<file path="config.mk">
export PLATFORM = ihp-sg13g2
export DESIGN_NAME = spi_wb_byte_master
export DESIGN_NICKNAME = d
export VERILOG_FILES = /design/src/rtl/spi_wb_pkg.sv /design/src/rtl/wb_single_access.sv /design/src/rtl/spi_wb_byte_master.sv
export SDC_FILE = /design/constraint.sdc
export NUM_CORES = 1
export LEC_CHECK = 0
export ABC_CLOCK_PERIOD_IN_PS = 2000
export BUFFER_PORTS_ARGS = -buffer_cell sg13g2_buf_1
export CAP_MARGIN = 40
export CORE_MARGIN = 20
export CORE_UTILIZATION = 55
export DETAILED_ROUTE_END_ITERATION = 12
export PLACE_DENSITY = 0.82
export SLEW_MARGIN = 20
export SYNTH_ARGS = -nofsm -noshare
export SYNTH_HDL_FRONTEND = slang
export SYNTH_HIERARCHICAL = 1
export SYNTH_SLANG_ARGS = --single-unit
</file>
<file path="constraint.sdc">
create_clock -name clk_i -period 2 [get_ports clk_i]
set_input_delay 0.4 -clock clk_i [delete_from_list [all_inputs] [get_ports clk_i]]
set_output_delay 0.4 -clock clk_i [all_outputs]
set_load 0.02 [all_outputs]
</file>
<file path="src/rtl/spi_wb_pkg.sv">
// Shared definitions for the SPI core's 8-bit Wishbone register map and
// the byte master FSM.
package spi_wb_pkg;

   localparam logic [2:0] ADR_SPCR = 3'd0;
   localparam logic [2:0] ADR_SPSR = 3'd1;
   localparam logic [2:0] ADR_SPDR = 3'd2;
   localparam logic [2:0] ADR_SPER = 3'd3;

   localparam int SPSR_SPIF    = 7;
   localparam int SPSR_WCOL    = 6;
   localparam int SPSR_WFFULL  = 3;
   localparam int SPSR_WFEMPTY = 2;
   localparam int SPSR_RFFULL  = 1;
   localparam int SPSR_RFEMPTY = 0;

   typedef enum logic [2:0] {
      INIT_CR,
      INIT_ER,
      IDLE,
      WR_DR,
      RD_SR,
      RD_DR,
      RSP
   } state_t;

   typedef struct packed {
      logic       we;
      logic [2:0] adr;
      logic [7:0] wdata;
   } wb_req_t;

endpackage

</file>
<file path="src/rtl/wb_single_access.sv">
// One Wishbone classic read or write with an ack timeout; reports a one-cycle
// done or timeout pulse plus the read data.
module wb_single_access
   import spi_wb_pkg::*;
#(
   parameter int ACK_TIMEOUT = 16
) (
   input  logic       clk_i,
   input  logic       rst_i,
   input  logic       start,
   input  wb_req_t    req,
   output logic       done,
   output logic       timeout,
   output logic [7:0] rdata,
   output logic       cyc_o,
   output logic       stb_o,
   output logic [2:0] adr_o,
   output logic       we_o,
   output logic [7:0] dat_o,
   input  logic [7:0] dat_i,
   input  logic       ack_i
);

   localparam int CW = $clog2(ACK_TIMEOUT);

   logic [CW-1:0] wait_cnt;

   // start is only honoured with the bus idle, so every access ends with at
   // least one cyc_o=0 cycle before the next one can begin.
   always_ff @(posedge clk_i or posedge rst_i) begin
      if (rst_i) begin
         cyc_o    <= 1'b0;
         stb_o    <= 1'b0;
         we_o     <= 1'b0;
         adr_o    <= '0;
         dat_o    <= '0;
         rdata    <= '0;
         done     <= 1'b0;
         timeout  <= 1'b0;
         wait_cnt <= '0;
      end else begin
         done    <= 1'b0;
         timeout <= 1'b0;
         if (!cyc_o) begin
            if (start) begin
               cyc_o    <= 1'b1;
               stb_o    <= 1'b1;
               we_o     <= req.we;
               adr_o    <= req.adr;
               dat_o    <= req.we ? req.wdata : 8'h00;
               wait_cnt <= '0;
            end
         end else if (ack_i) begin
            cyc_o <= 1'b0;
            stb_o <= 1'b0;
            we_o  <= 1'b0;
            done  <= 1'b1;
            if (!we_o) rdata <= dat_i;
         end else if (wait_cnt == CW'(ACK_TIMEOUT - 1)) begin
            cyc_o   <= 1'b0;
            stb_o   <= 1'b0;
            we_o    <= 1'b0;
            timeout <= 1'b1;
         end else begin
            wait_cnt <= wait_cnt + 1'b1;
         end
      end
   end

endmodule

</file>
<file path="src/rtl/spi_wb_byte_master.sv">
// Programs the SPI core after reset, then turns each request byte into an
// SPDR write, SPSR polling and an SPDR read, returning the received byte.
module spi_wb_byte_master
   import spi_wb_pkg::*;
#(
   parameter logic [7:0] SPCR_INIT   = 8'h50,
   parameter logic [7:0] SPER_INIT   = 8'h00,
   parameter int         ACK_TIMEOUT = 16,
   parameter int         POLL_LIMIT  = 1024
) (
   input  logic       clk_i,
   input  logic       rst_i,
   input  logic       req_valid,
   output logic       req_ready,
   input  logic [7:0] req_data,
   output logic       rsp_valid,
   input  logic       rsp_ready,
   output logic [7:0] rsp_data,
   output logic       err_o,
   output logic       init_done_o,
   output logic       cyc_o,
   output logic       stb_o,
   output logic [2:0] adr_o,
   output logic       we_o,
   output logic [7:0] dat_o,
   input  logic [7:0] dat_i,
   input  logic       ack_i
);

   state_t      state;
   logic        issued;
   logic [15:0] poll_cnt;
   logic [7:0]  tx_byte;
   wb_req_t     wb_req;
   logic        access;
   logic        repoll;
   logic        start;
   logic        done;
   logic        timeout;
   logic [7:0]  rdata;

   always_comb begin
      wb_req = '0;
      access = 1'b0;
      case (state)
         INIT_CR: begin access = 1'b1; wb_req = '{1'b1, ADR_SPCR, SPCR_INIT}; end
         INIT_ER: begin access = 1'b1; wb_req = '{1'b1, ADR_SPER, SPER_INIT}; end
         WR_DR:   begin access = 1'b1; wb_req = '{1'b1, ADR_SPDR, tx_byte};   end
         RD_SR:   begin access = 1'b1; wb_req = '{1'b0, ADR_SPSR, 8'h00};     end
         RD_DR:   begin access = 1'b1; wb_req = '{1'b0, ADR_SPDR, 8'h00};     end
         default: ;
      endcase
   end

   // A repeat poll is launched straight from the done cycle so each extra
   // SPSR read costs only the access plus its mandatory idle cycle.
   assign repoll = (state == RD_SR) && done && rdata[SPSR_RFEMPTY] &&
                   (poll_cnt != 16'(POLL_LIMIT - 1));
   assign start  = access && (!issued || repoll);

   always_ff @(posedge clk_i or posedge rst_i) begin
      if (rst_i) begin
         state       <= INIT_CR;
         issued      <= 1'b0;
         poll_cnt    <= '0;
         tx_byte     <= '0;
         req_ready   <= 1'b0;
         rsp_valid   <= 1'b0;
         rsp_data    <= '0;
         err_o       <= 1'b0;
         init_done_o <= 1'b0;
      end else begin
         err_o <= 1'b0;
         if (start) issued <= 1'b1;
         if (timeout) begin
            err_o     <= 1'b1;
            issued    <= 1'b0;
            state     <= init_done_o ? IDLE : INIT_CR;
            req_ready <= init_done_o;
         end else begin
            case (state)
               INIT_CR: if (done) begin
                  state  <= INIT_ER;
                  issued <= 1'b0;
               end
               INIT_ER: if (done) begin
                  state       <= IDLE;
                  issued      <= 1'b0;
                  init_done_o <= 1'b1;
                  req_ready   <= 1'b1;
               end
               IDLE: if (req_valid && req_ready) begin
                  tx_byte   <= req_data;
                  req_ready <= 1'b0;
                  state     <= WR_DR;
               end
               WR_DR: if (done) begin
                  state    <= RD_SR;
                  issued   <= 1'b0;
                  poll_cnt <= '0;
               end
               RD_SR: if (done) begin
                  if (!rdata[SPSR_RFEMPTY]) begin
                     state  <= RD_DR;
                     issued <= 1'b0;
                  end else if (repoll) begin
                     poll_cnt <= poll_cnt + 1'b1;
                  end else begin
                     err_o     <= 1'b1;
                     state     <= IDLE;
                     issued    <= 1'b0;
                     req_ready <= 1'b1;
                  end
               end
               RD_DR: if (done) begin
                  rsp_data  <= rdata;
                  rsp_valid <= 1'b1;
                  state     <= RSP;
                  issued    <= 1'b0;
               end
               RSP: if (rsp_ready) begin
                  rsp_valid <= 1'b0;
                  req_ready <= 1'b1;
                  state     <= IDLE;
               end
               default: state <= INIT_CR;
            endcase
         end
      end
   end

   wb_single_access #(
      .ACK_TIMEOUT(ACK_TIMEOUT)
   ) u_acc (
      .clk_i   (clk_i),
      .rst_i   (rst_i),
      .start   (start),
      .req     (wb_req),
      .done    (done),
      .timeout (timeout),
      .rdata   (rdata),
      .cyc_o   (cyc_o),
      .stb_o   (stb_o),
      .adr_o   (adr_o),
      .we_o    (we_o),
      .dat_o   (dat_o),
      .dat_i   (dat_i),
      .ack_i   (ack_i)
   );

endmodule
</file>
==> metrics, run 1 <==
height of the chip=~150 µm; failing checks=max-fanout violations; Simple-Gate Fraction of Synth Area=19.6%; post-CTS setup buffers=0; Layout area overhead=12.7%; post-synth net total=around 350; RR Endpoint=u_acc/dat_o[3]; fin area=6890 µm²; Leak Pwr=around 280 nW; Synth cell types=34; number of buffers added on ports=46; first-pass GRT wire length=approximately 17000 µm; vias=about 2600; CP Capture Type=flop; share of layout cells above drive strength 1=between 6 and 7%; effective utilization at floorplan=between 50% and 60%; main combinational cell family by area after synthesis=simple AND/OR/NAND/NOR gates; Cell Area, Placed=about 6400 µm²; routability cong.=0.513; Power Total=between 0.004 and 0.005 W; pwr/cell area=about 630 nW/µm²; Top Metal Used=Metal4; DR WL/cell=about 25 µm; DRC viols=0; Horiz. Die Dim=145 µm; IO Pins=47; register area=3330 µm²; Well Taps=0; status=finished, violations left; CTS buffer count=17; Ys Warns=4; fin. max-slew vios=0; startpoint types=flop; Cell Area, Synth=just over 6000 µm²; gr usage total=7.03%; DRT Wirelength=10500 µm; Final HPWL DP=7910 µm; sequential area share after synthesis=approximately 54%; multiplexer share of the synthesized area=under 10%; fill count=520; max cap viols=0; Reg2Reg Depth=8; Root Driver=buf_4; worst slew pin tran=approximately 0.51 ns; f_max=around 570 MHz; Clock Latency Late Sink=around 0.34 ns; hold_sp=dat_i[2]; RSZ-0062 raised after global routing=false; Final min period=1.75 ns; Post-Syn Instances=between 300 and 400; Clock Sinks=68; core area=10700 µm²; WS Path Type=reg2reg; worst-path fanout max=8; largest net degree at the start of global routing=17; ant diodes=0; htree depth=4; most frequent cells in the layout=buf_1, dfrbpq_1, inv_1; DIE AREA=around 21000 µm²; iteration-0 DRC count of the detailed router=147; final setup vio count=0; Clock transition at path regs=about 0.030 ns; initial antenna violation count=0; setup TNS=0 ns; vias in the first global route=roughly 2700; final core utilization=roughly 64%; XOR/XNOR share of the synthesized area=less than 1%; hold endpoint=u_acc/rdata[2]; DRT Pass-1 Iters=4; Seq cells post-synth=between 60 and 70; max-fanout violation count=1; worst hold path type=in2reg; DRT Metal2 WL=5800 µm; Layout Nets=approximately 430; wire length on Metal4=between 400 and 500 µm; Avg Cell Area, Syn=18.4 µm²; post-cts gate resize count=0; FF-to-FF setup slack=between 0.2 and 0.3 ns; row count=27; final antenna-violating net count=0; hold path cells=2; Final Skew=between 0.005 and 0.006 ns; routed wl Metal3=4260 µm; Worst IR Drop VDD=approximately 7 mV; Compound-Gate Fraction of Synth Area=about a tenth; crit path DAT=1.95 ns; dpl cells=387; Worst slew margin=around four fifths; CP Data Required Time=2.20 ns; DR vias/cell=6.30; total gr overflow=0; CTS Buffer Depth=2; final hold vios=0; area of the multi-input gates=2450 µm²; Tcrit/Tclk final=between 80% and 90%; fin cells=roughly 420; CTS Hold Bufs=0; CTS tree=done; reg-to-reg startpoint=state[1]; commonest non-fill, non-tap cell in the layout=buf_1
-- how the worst max path moves through the flow --
| stage | from | end | slack, ns | depth (start not counted) |
|---|---|---|---|---|
| after global placement | state[1] | u_acc/dat_o[5] | 0.40 | 8 |
| after floorplan | state[1] | u_acc/adr_o[0] | 0.50 | 8 |
| after detailed placement | state[1] | u_acc/dat_o[5] | 0.30 | 8 |
| after global routing | state[1] | u_acc/dat_o[7] | 0.10 | 8 |
| final | state[1] | u_acc/dat_o[3] | 0.25 | 8 |
| after CTS | state[1] | u_acc/dat_o[5] | 0.29 | 8 |
-- cell families (layout without fill, tap and decap cells) --
kind of cell / count (synthesis) / in the layout
compound gates: 65 / 65
xor+xnor: 1 / 1
buf+inv: 40 / 124
flops: 68 / 68
mux: 32 / 32
other cells: 1 / 1
simple gates: 125 / 125
-- state kept, by name, indices dropped and copies added, names as in the netlist --
name            flops
state               3
u_acc/stb_o         1
rsp_data            8
rsp_valid           1
u_acc/rdata         8
err_o               1
init_done_o         1
req_ready           1
tx_byte             8
u_acc/wait_cnt      4
u_acc/adr_o         3
u_acc/done          1
u_acc/cyc_o         1
u_acc/dat_o         8
u_acc/we_o          1
u_acc/timeout       1
issued              1
poll_cnt           16
-- area by class of cell --
type | count | area share, %
Clock buffer | 17 | 5.69
Clock inverter | 12 | 0.948
Inverter | 23 | 1.82
Multi-Input combinational cell | 223 | 35.5
Sequential cell | 68 | 48.3
Tie cell | 1 | 0.105
Timing Repair Buffer | 72 | 7.63
-- per-stage QoR --
stage / hold slack (ns) / setup WS, ns
floorplan: 0.283 / 0.497
global placement: 0.287 / 0.400
detailed placement: 0.287 / 0.303
CTS: 0.237 / 0.285
global route: 0.217 / 0.105
finish: 0.249 / 0.252
-- per-layer routing --
metal	up-vias	global-route usage, %
Metal5	-	0
Metal4	0	0.0652
Metal3	70	10.3
Metal2	1180	18.8
Metal1	1370	-
-- synthesized netlist by cell type --
cell type	number	area share, %
inv_1	23	2.0
buf_1	7	0.83
buf_4	1	0.24
nor2_1	14	1.7
a21oi_2	1	0.24
or2_1	1	0.15
nor2_2	1	0.18
or2_2	1	0.18
a21o_1	9	1.9
nand2_1	18	2.1
and3_1	6	1.2
nand3b_1	3	0.62
nand4_1	9	1.6
and4_1	6	1.4
mux2_1	32	9.5
nor2b_2	1	0.21
nor4_2	1	0.36
xnor2_1	1	0.24
o21ai_1	24	3.6
nor2b_1	16	2.4
dfrbpq_1	68	54
nand3_1	21	3.1
a221oi_1	3	0.71
buf_2	5	0.74
a21oi_1	25	3.7
a22oi_1	3	0.53
and4_2	1	0.27
buf_8	4	1.5
nor4_1	1	0.18
nor3_1	6	0.89
and2_1	10	1.5
or3_1	4	0.83
nand2b_1	5	0.74
tielo	1	0.12
-- critical path, cell delays in order, from the launching register on --
cell and delay, ns:
dfrbpq_1 0.20, nor2_2 0.11, and4_1 0.22, o21ai_1 0.09, a22oi_1 0.21, nor2b_1 0.36, buf_1 0.23, nand3_1 0.12
o21ai_1 0.06
-- power breakdown --
part | total, W | switching, W | internal [W]
registers | 0.00246 | 0.000146 | 0.00231
logic | 0.000856 | 0.000484 | 0.000372
clock network | 0.00100 | 0.000384 | 0.000621
No activity file was read; power rests on OpenSTA's default activity.
==> inputs of run 2 (changes only) <==
- RECOVER_POWER: unset -> 100
==> run 2 against run 1 <==
  * The flow still finishes with violations (max-fanout violations)
  * Global-route usage is the same
  * Sequential power is essentially flat
  * Sequential share of layout area grew 0.089 points
  * Non-clock buffer count is the same
  * Sequential cell count is the same
  * Register-to-register slack is essentially flat
  * Critical path depth shrank 2
  * Fmax shrank 0.26%
  * Critical endpoint is now poll_cnt[15]
==> metrics, run 2 (synthesized netlist as in run 1, its figures left out) <==
CP Data Required Time=about 2.2 ns; routability cong.=about 0.51; final setup vio count=0; Root Driver=buf_4; Layout Nets=approximately 430; height of the chip=145 µm; WP buf/inv=1; failing checks=max-fanout violations; critical-path cell list=buf_1 -> nand2b_1 -> nor3_1 -> a21oi_1 -> nor3_1 -> mux2_1; gr usage total=between 7 and 8%; final hold vios=0; DRT Wirelength=10400 µm; CTS buffer count=17; most flop-heavy register=poll_cnt; effective utilization at floorplan=a little under three fifths; family with the most delay on the worst path=simple AND/OR/NAND/NOR gates; post-CTS setup buffers=0; max cap viols=0; Clock Latency Late Sink=around 0.34 ns; crit-path max cell delay=~0.41 ns; CTS tree=done; Well Taps=0; Cell Area, Placed=6440 µm²; Critical Path Source=u_acc/done; WS Path Type=reg2reg; DRT Pass-1 Iters=4; DRC viols=0; vias in the first global route=around 2700; commonest non-fill, non-tap cell in the layout=buf_1; worst setup margin=0.247 ns; first-pass GRT wire length=about 17000 µm; f_max=between 500 and 600 MHz; worst hold path type=in2reg; pwr/cell area=roughly 630 nW/µm²; fin cells=between 400 and 500; fin area=just under 7000 µm²; reg-to-reg startpoint=u_acc/done; Tcrit/Tclk final=between 80% and 90%; most frequent cells in the layout=buf_1, dfrbpq_1, inv_1; final antenna-violating net count=0; number of buffers added on ports=between 40 and 50; Worst slew margin=between 70% and 80%; core area=around 11000 µm²; Worst IR Drop VDD=7.03 mV; iteration-0 DRC count of the detailed router=143; dpl cells=387; largest net degree at the start of global routing=17; row count=27; Final HPWL DP=between 7000 and 8000 µm; Crit-path slowest cell=nor3_1; RSZ-0062 raised after global routing=false; fill count=roughly 520; Layout area overhead=12.5%; dpl ws=just over 0.3 ns; crit-path most repeated cell=nor3_1; Power Total=around 0.0043 W; post-cts gate resize count=0; vias=around 2600; Final min period=about 1.8 ns; max-fanout violation count=1; DR vias/cell=roughly 6.3; status=finished, violations left; max FFs per register=16; Clock Sinks=68; ant diodes=0; DR WL/cell=between 20 and 30 µm; crit path DAT=~2.0 ns; CTS Buffer Depth=2; IO Pins=47; startpoint types=flop; worst-path fanout max=8; Horiz. Die Dim=roughly 150 µm; CTS Hold Bufs=0; CP Capture Type=flop; fin. max-slew vios=0; Final Skew=between 0.005 and 0.006 ns; Clock transition at path regs=approximately 0.03 ns; Leak Pwr=280 nW; hold_sp=dat_i[2]; worst slew pin tran=just over 0.5 ns; htree depth=4; initial antenna violation count=0; share of layout cells above drive strength 1=between 5 and 6%; total gr overflow=0; setup TNS=0 ns; DIE AREA=21200 µm²
run 2: changes by cell type in the layout (fill, tap and decap cells not counted):
cell,previous run,this run
buf_2,2,0
nor2b_1,16,17
a21oi_2,1,0
buf_1,70,72
nor2b_2,1,0
a21oi_1,25,26
run 2: final timing paths:
| path | to | slack, ns | cells after the start |
|---|---|---|---|
| worst max-delay path | poll_cnt[15] | 0.25 | 6 |
| worst min-delay path | u_acc/rdata[2] | 0.25 | 2 |
| worst max register to register | poll_cnt[15] | 0.25 | 6 |
| worst min register to register | u_acc/dat_o[2] | 0.30 | 2 |
| max in group asynchronous | poll_cnt[13] | 1.03 | 4 |
| min in group asynchronous | req_ready | 0.39 | 2 |
run 2: cell type report:
cell class	count	area, µm²	share of cell area (%)
clock buffer	17	392	5.70
inverter	23	125	1.82
timing repair buffer	72	523	7.59
multi-input combinational	223	2440	35.4
sequential	68	3330	48.4
tie	1	7.26	0.105
clock inverter	12	65.3	0.949
run 2: metal layers:
layer,wire length [µm],track usage (%),part of all wire [%],vias to the layer above
Metal2,5850,18.8,56,1169
Metal4,324,0.0652,3.1,0
Metal1,-,-,-,1372
Metal5,0,0,0,-
Metal3,4260,10.3,41,73
run 2: worst register-to-register path, stage by stage, from the launching register on:
cell and delay, ns:
dfrbpq_1 0.21, buf_1 0.17, nand2b_1 0.17, nor3_1 0.41
a21oi_1 0.30, nor3_1 0.18, mux2_1 0.19
run 2: where the power goes:
part           switching [W]  internal, W
clock network       0.000384     0.000621
registers           0.000145      0.00231
logic               0.000484     0.000369
run 2: through the flow:
| stage | utilization, % | hold slack (ns) |
|---|---|---|
| floorplan | - | 0.283 |
| global placement | 60.0 | 0.287 |
| detailed placement | 60.0 | 0.287 |
| CTS | 64.2 | 0.237 |
| global route | 64.1 | 0.217 |
| finish | 64.1 | 0.248 |
==> inputs of run 3 (changes only) <==
- CORE_UTILIZATION: 55 -> 57
- PLACE_DENSITY: 0.82 -> 0.84
==> run 3 against run 2 <==
  * The run still ends with max-fanout violations unresolved
  * Worst hold slack improved by 0.0093 ns
  * Sequential power barely moved
  * Critical path depth rose by 3
  * Sequential share of layout area fell by 0.22 points
  * Register-to-register slack got worse by 0.05 ns
  * Wire length rose by 1.3%
  * Count of clock-buffer cells in the layout did not move
  * Critical path type unchanged
  * Critical endpoint is now u_acc/dat_o[7]
  * Largest power group unchanged
  * Highest routed layer unchanged
==> metrics, run 3 (synthesized netlist as in run 1, its figures left out) <==
status=finished, violations left; failing checks=max-fanout violations; post-CTS setup buffers=0; critical-path cell list=nor2_2 -> and4_1 -> o21ai_1 -> a22oi_1 -> nor2b_1 -> buf_1 -> buf_8 -> nand3_1 -> o21ai_1; family with the most delay on the worst path=simple AND/OR/NAND/NOR gates; crit path DAT=a little under 2 ns; number of buffers added on ports=46; commonest non-fill, non-tap cell in the layout=buf_1; WS Path Type=reg2reg; Clock Sinks=68; DR WL/cell=around 25 µm; clock share of power=23.1%; net switching power=between 0.001 and 0.0015 W; DRT Wirelength=10600 µm; first-pass GRT wire length=16900 µm; DR vias/cell=6.30; effective utilization at floorplan=60.3%; CTS Buffer Depth=2; CP Capture Type=flop; max FFs per register=16; hold path cells=2; WP buf/inv=2; switching share of total power=23.7%; CTS buffer count=17; fin. max-slew vios=0; setup TNS=0 ns; Final HPWL DP=between 8000 and 9000 µm; Tcrit/Tclk final=between 80% and 90%; ant diodes=0; crit-path max cell delay=between 0.2 and 0.3 ns; Final Skew=between 0.006 and 0.007 ns; Final min period=1.80 ns; routability cong.=0.517; core area=roughly 10000 µm²; Flop pwr share=about 57%; worst-path fanout max=8; f_max=about 560 MHz; fin area=approximately 6900 µm²; gr usage total=around 7.4%; worst slew pin tran=around 0.47 ns; vias=about 2600; initial antenna violation count=0; Worst slew margin=81.3%; hold endpoint=u_acc/rdata[3]; DRC viols=0; worst hold path type=in2reg; pwr/cell area=627 nW/µm²; wire length on Metal4=approximately 340 µm; final hold vios=0; Cell Area, Placed=around 6500 µm²; FF-to-FF setup slack=a little over 0.2 ns; max cap viols=0; largest net degree at the start of global routing=17; most frequent cells in the layout=buf_1, dfrbpq_1, inv_1; fill count=~470; IO Pins=47; total gr overflow=0; DIE AREA=~20000 µm²; Horiz. Die Dim=between 100 and 150 µm; RR Endpoint=u_acc/dat_o[7]; height of the chip=roughly 140 µm; RSZ-0062 raised after global routing=false; Reg2Reg Depth=9; Well Taps=0; row count=26; DRT Metal2 WL=5800 µm; reg-to-reg startpoint=state[0]; CTS Hold Bufs=0; vias in the first global route=approximately 2700; crit-path most repeated cell=o21ai_1; most flop-heavy register=poll_cnt; share of layout cells above drive strength 1=5.26%; Clock Latency Late Sink=about 0.33 ns; post-cts gate resize count=0; Root Driver=buf_4; Layout Nets=approximately 430; max-fanout violation count=1; Crit-path slowest cell=nor2b_1; DRT Pass-1 Iters=4; final antenna-violating net count=0; Worst IR Drop VDD=between 4 and 5 mV; Layout area overhead=13.0%; CP Data Required Time=2.20 ns; iteration-0 DRC count of the detailed router=between 100 and 150; Leak Pwr=approximately 240 nW; Clock transition at path regs=around 0.03 ns; htree depth=4; startpoint types=flop; final setup vio count=0; Comb pwr share=19.7%; hold_sp=dat_i[3]; routed wl Metal3=between 4000 and 5000 µm; internal power=~0.0033 W; CTS tree=done
run 3: cell types whose count changed in the layout (fill, tap and decap cells not counted):
cell	before	now
buf_1	72	73
buf_8	16	17
run 3: per-layer routing:
metal,GRT usage [%],share of wire [%],up-vias
Metal3,11.1,42,73
Metal5,0,0,-
Metal4,0,3.3,0
Metal1,-,-,1376
Metal2,19.5,55,1185
run 3: worst max-delay path by stage:
stage               startpoint             end  cells past startpoint
finish                state[0]  u_acc/dat_o[7]                      9
global route          state[0]  u_acc/dat_o[1]                      9
CTS                   state[0]  u_acc/dat_o[7]                      9
detailed placement    state[0]  u_acc/dat_o[7]                      9
global placement      state[0]  u_acc/dat_o[3]                      9
floorplan             state[1]  u_acc/adr_o[0]                      8
run 3: per-stage QoR:
step	cells	setup WS (ns)	util [%]	power, W	hold WS, ns
6_report	418	0.202	68.1	0.00433	0.258
5_1_grt	418	0.0575	68.1	0.00451	0.223
4_1_cts	418	0.266	68.3	0.00435	0.233
3_5_place_dp	389	0.284	63.8	0.00334	0.290
3_3_place_gp	389	0.377	63.8	0.00330	0.289
2_1_floorplan	332	0.497	-	0.00309	0.283
run 3: area by class of cell:
type | count | area [µm²] | share of cell area (%)
Timing Repair Buffer | 74 | 553 | 8.01
Inverter | 23 | 125 | 1.81
Sequential cell | 68 | 3330 | 48.2
Clock buffer | 17 | 392 | 5.67
Tie cell | 1 | 7.26 | 0.105
Clock inverter | 12 | 65.3 | 0.945
Multi-Input combinational cell | 223 | 2440 | 35.3
run 3: power by group through the flow:
stage | Sequential (W) | Combinational (W) | Clock (W)
after floorplan | 0.00251 | 0.000585 | 0
after CTS | 0.00248 | 0.000854 | 0.00102
after detailed placement | 0.00250 | 0.000845 | 0
after global placement | 0.00248 | 0.000817 | 0
final | 0.00248 | 0.000851 | 0.00100
after global routing | 0.00251 | 0.000926 | 0.00107
run 3: worst register-to-register path: stages, from the launching register on:
cell and delay [ns]:
dfrbpq_1 0.24, nor2_2 0.14, and4_1 0.23, o21ai_1 0.10, a22oi_1 0.21, nor2b_1 0.29
buf_1 0.22, buf_8 0.12, nand3_1 0.08, o21ai_1 0.05
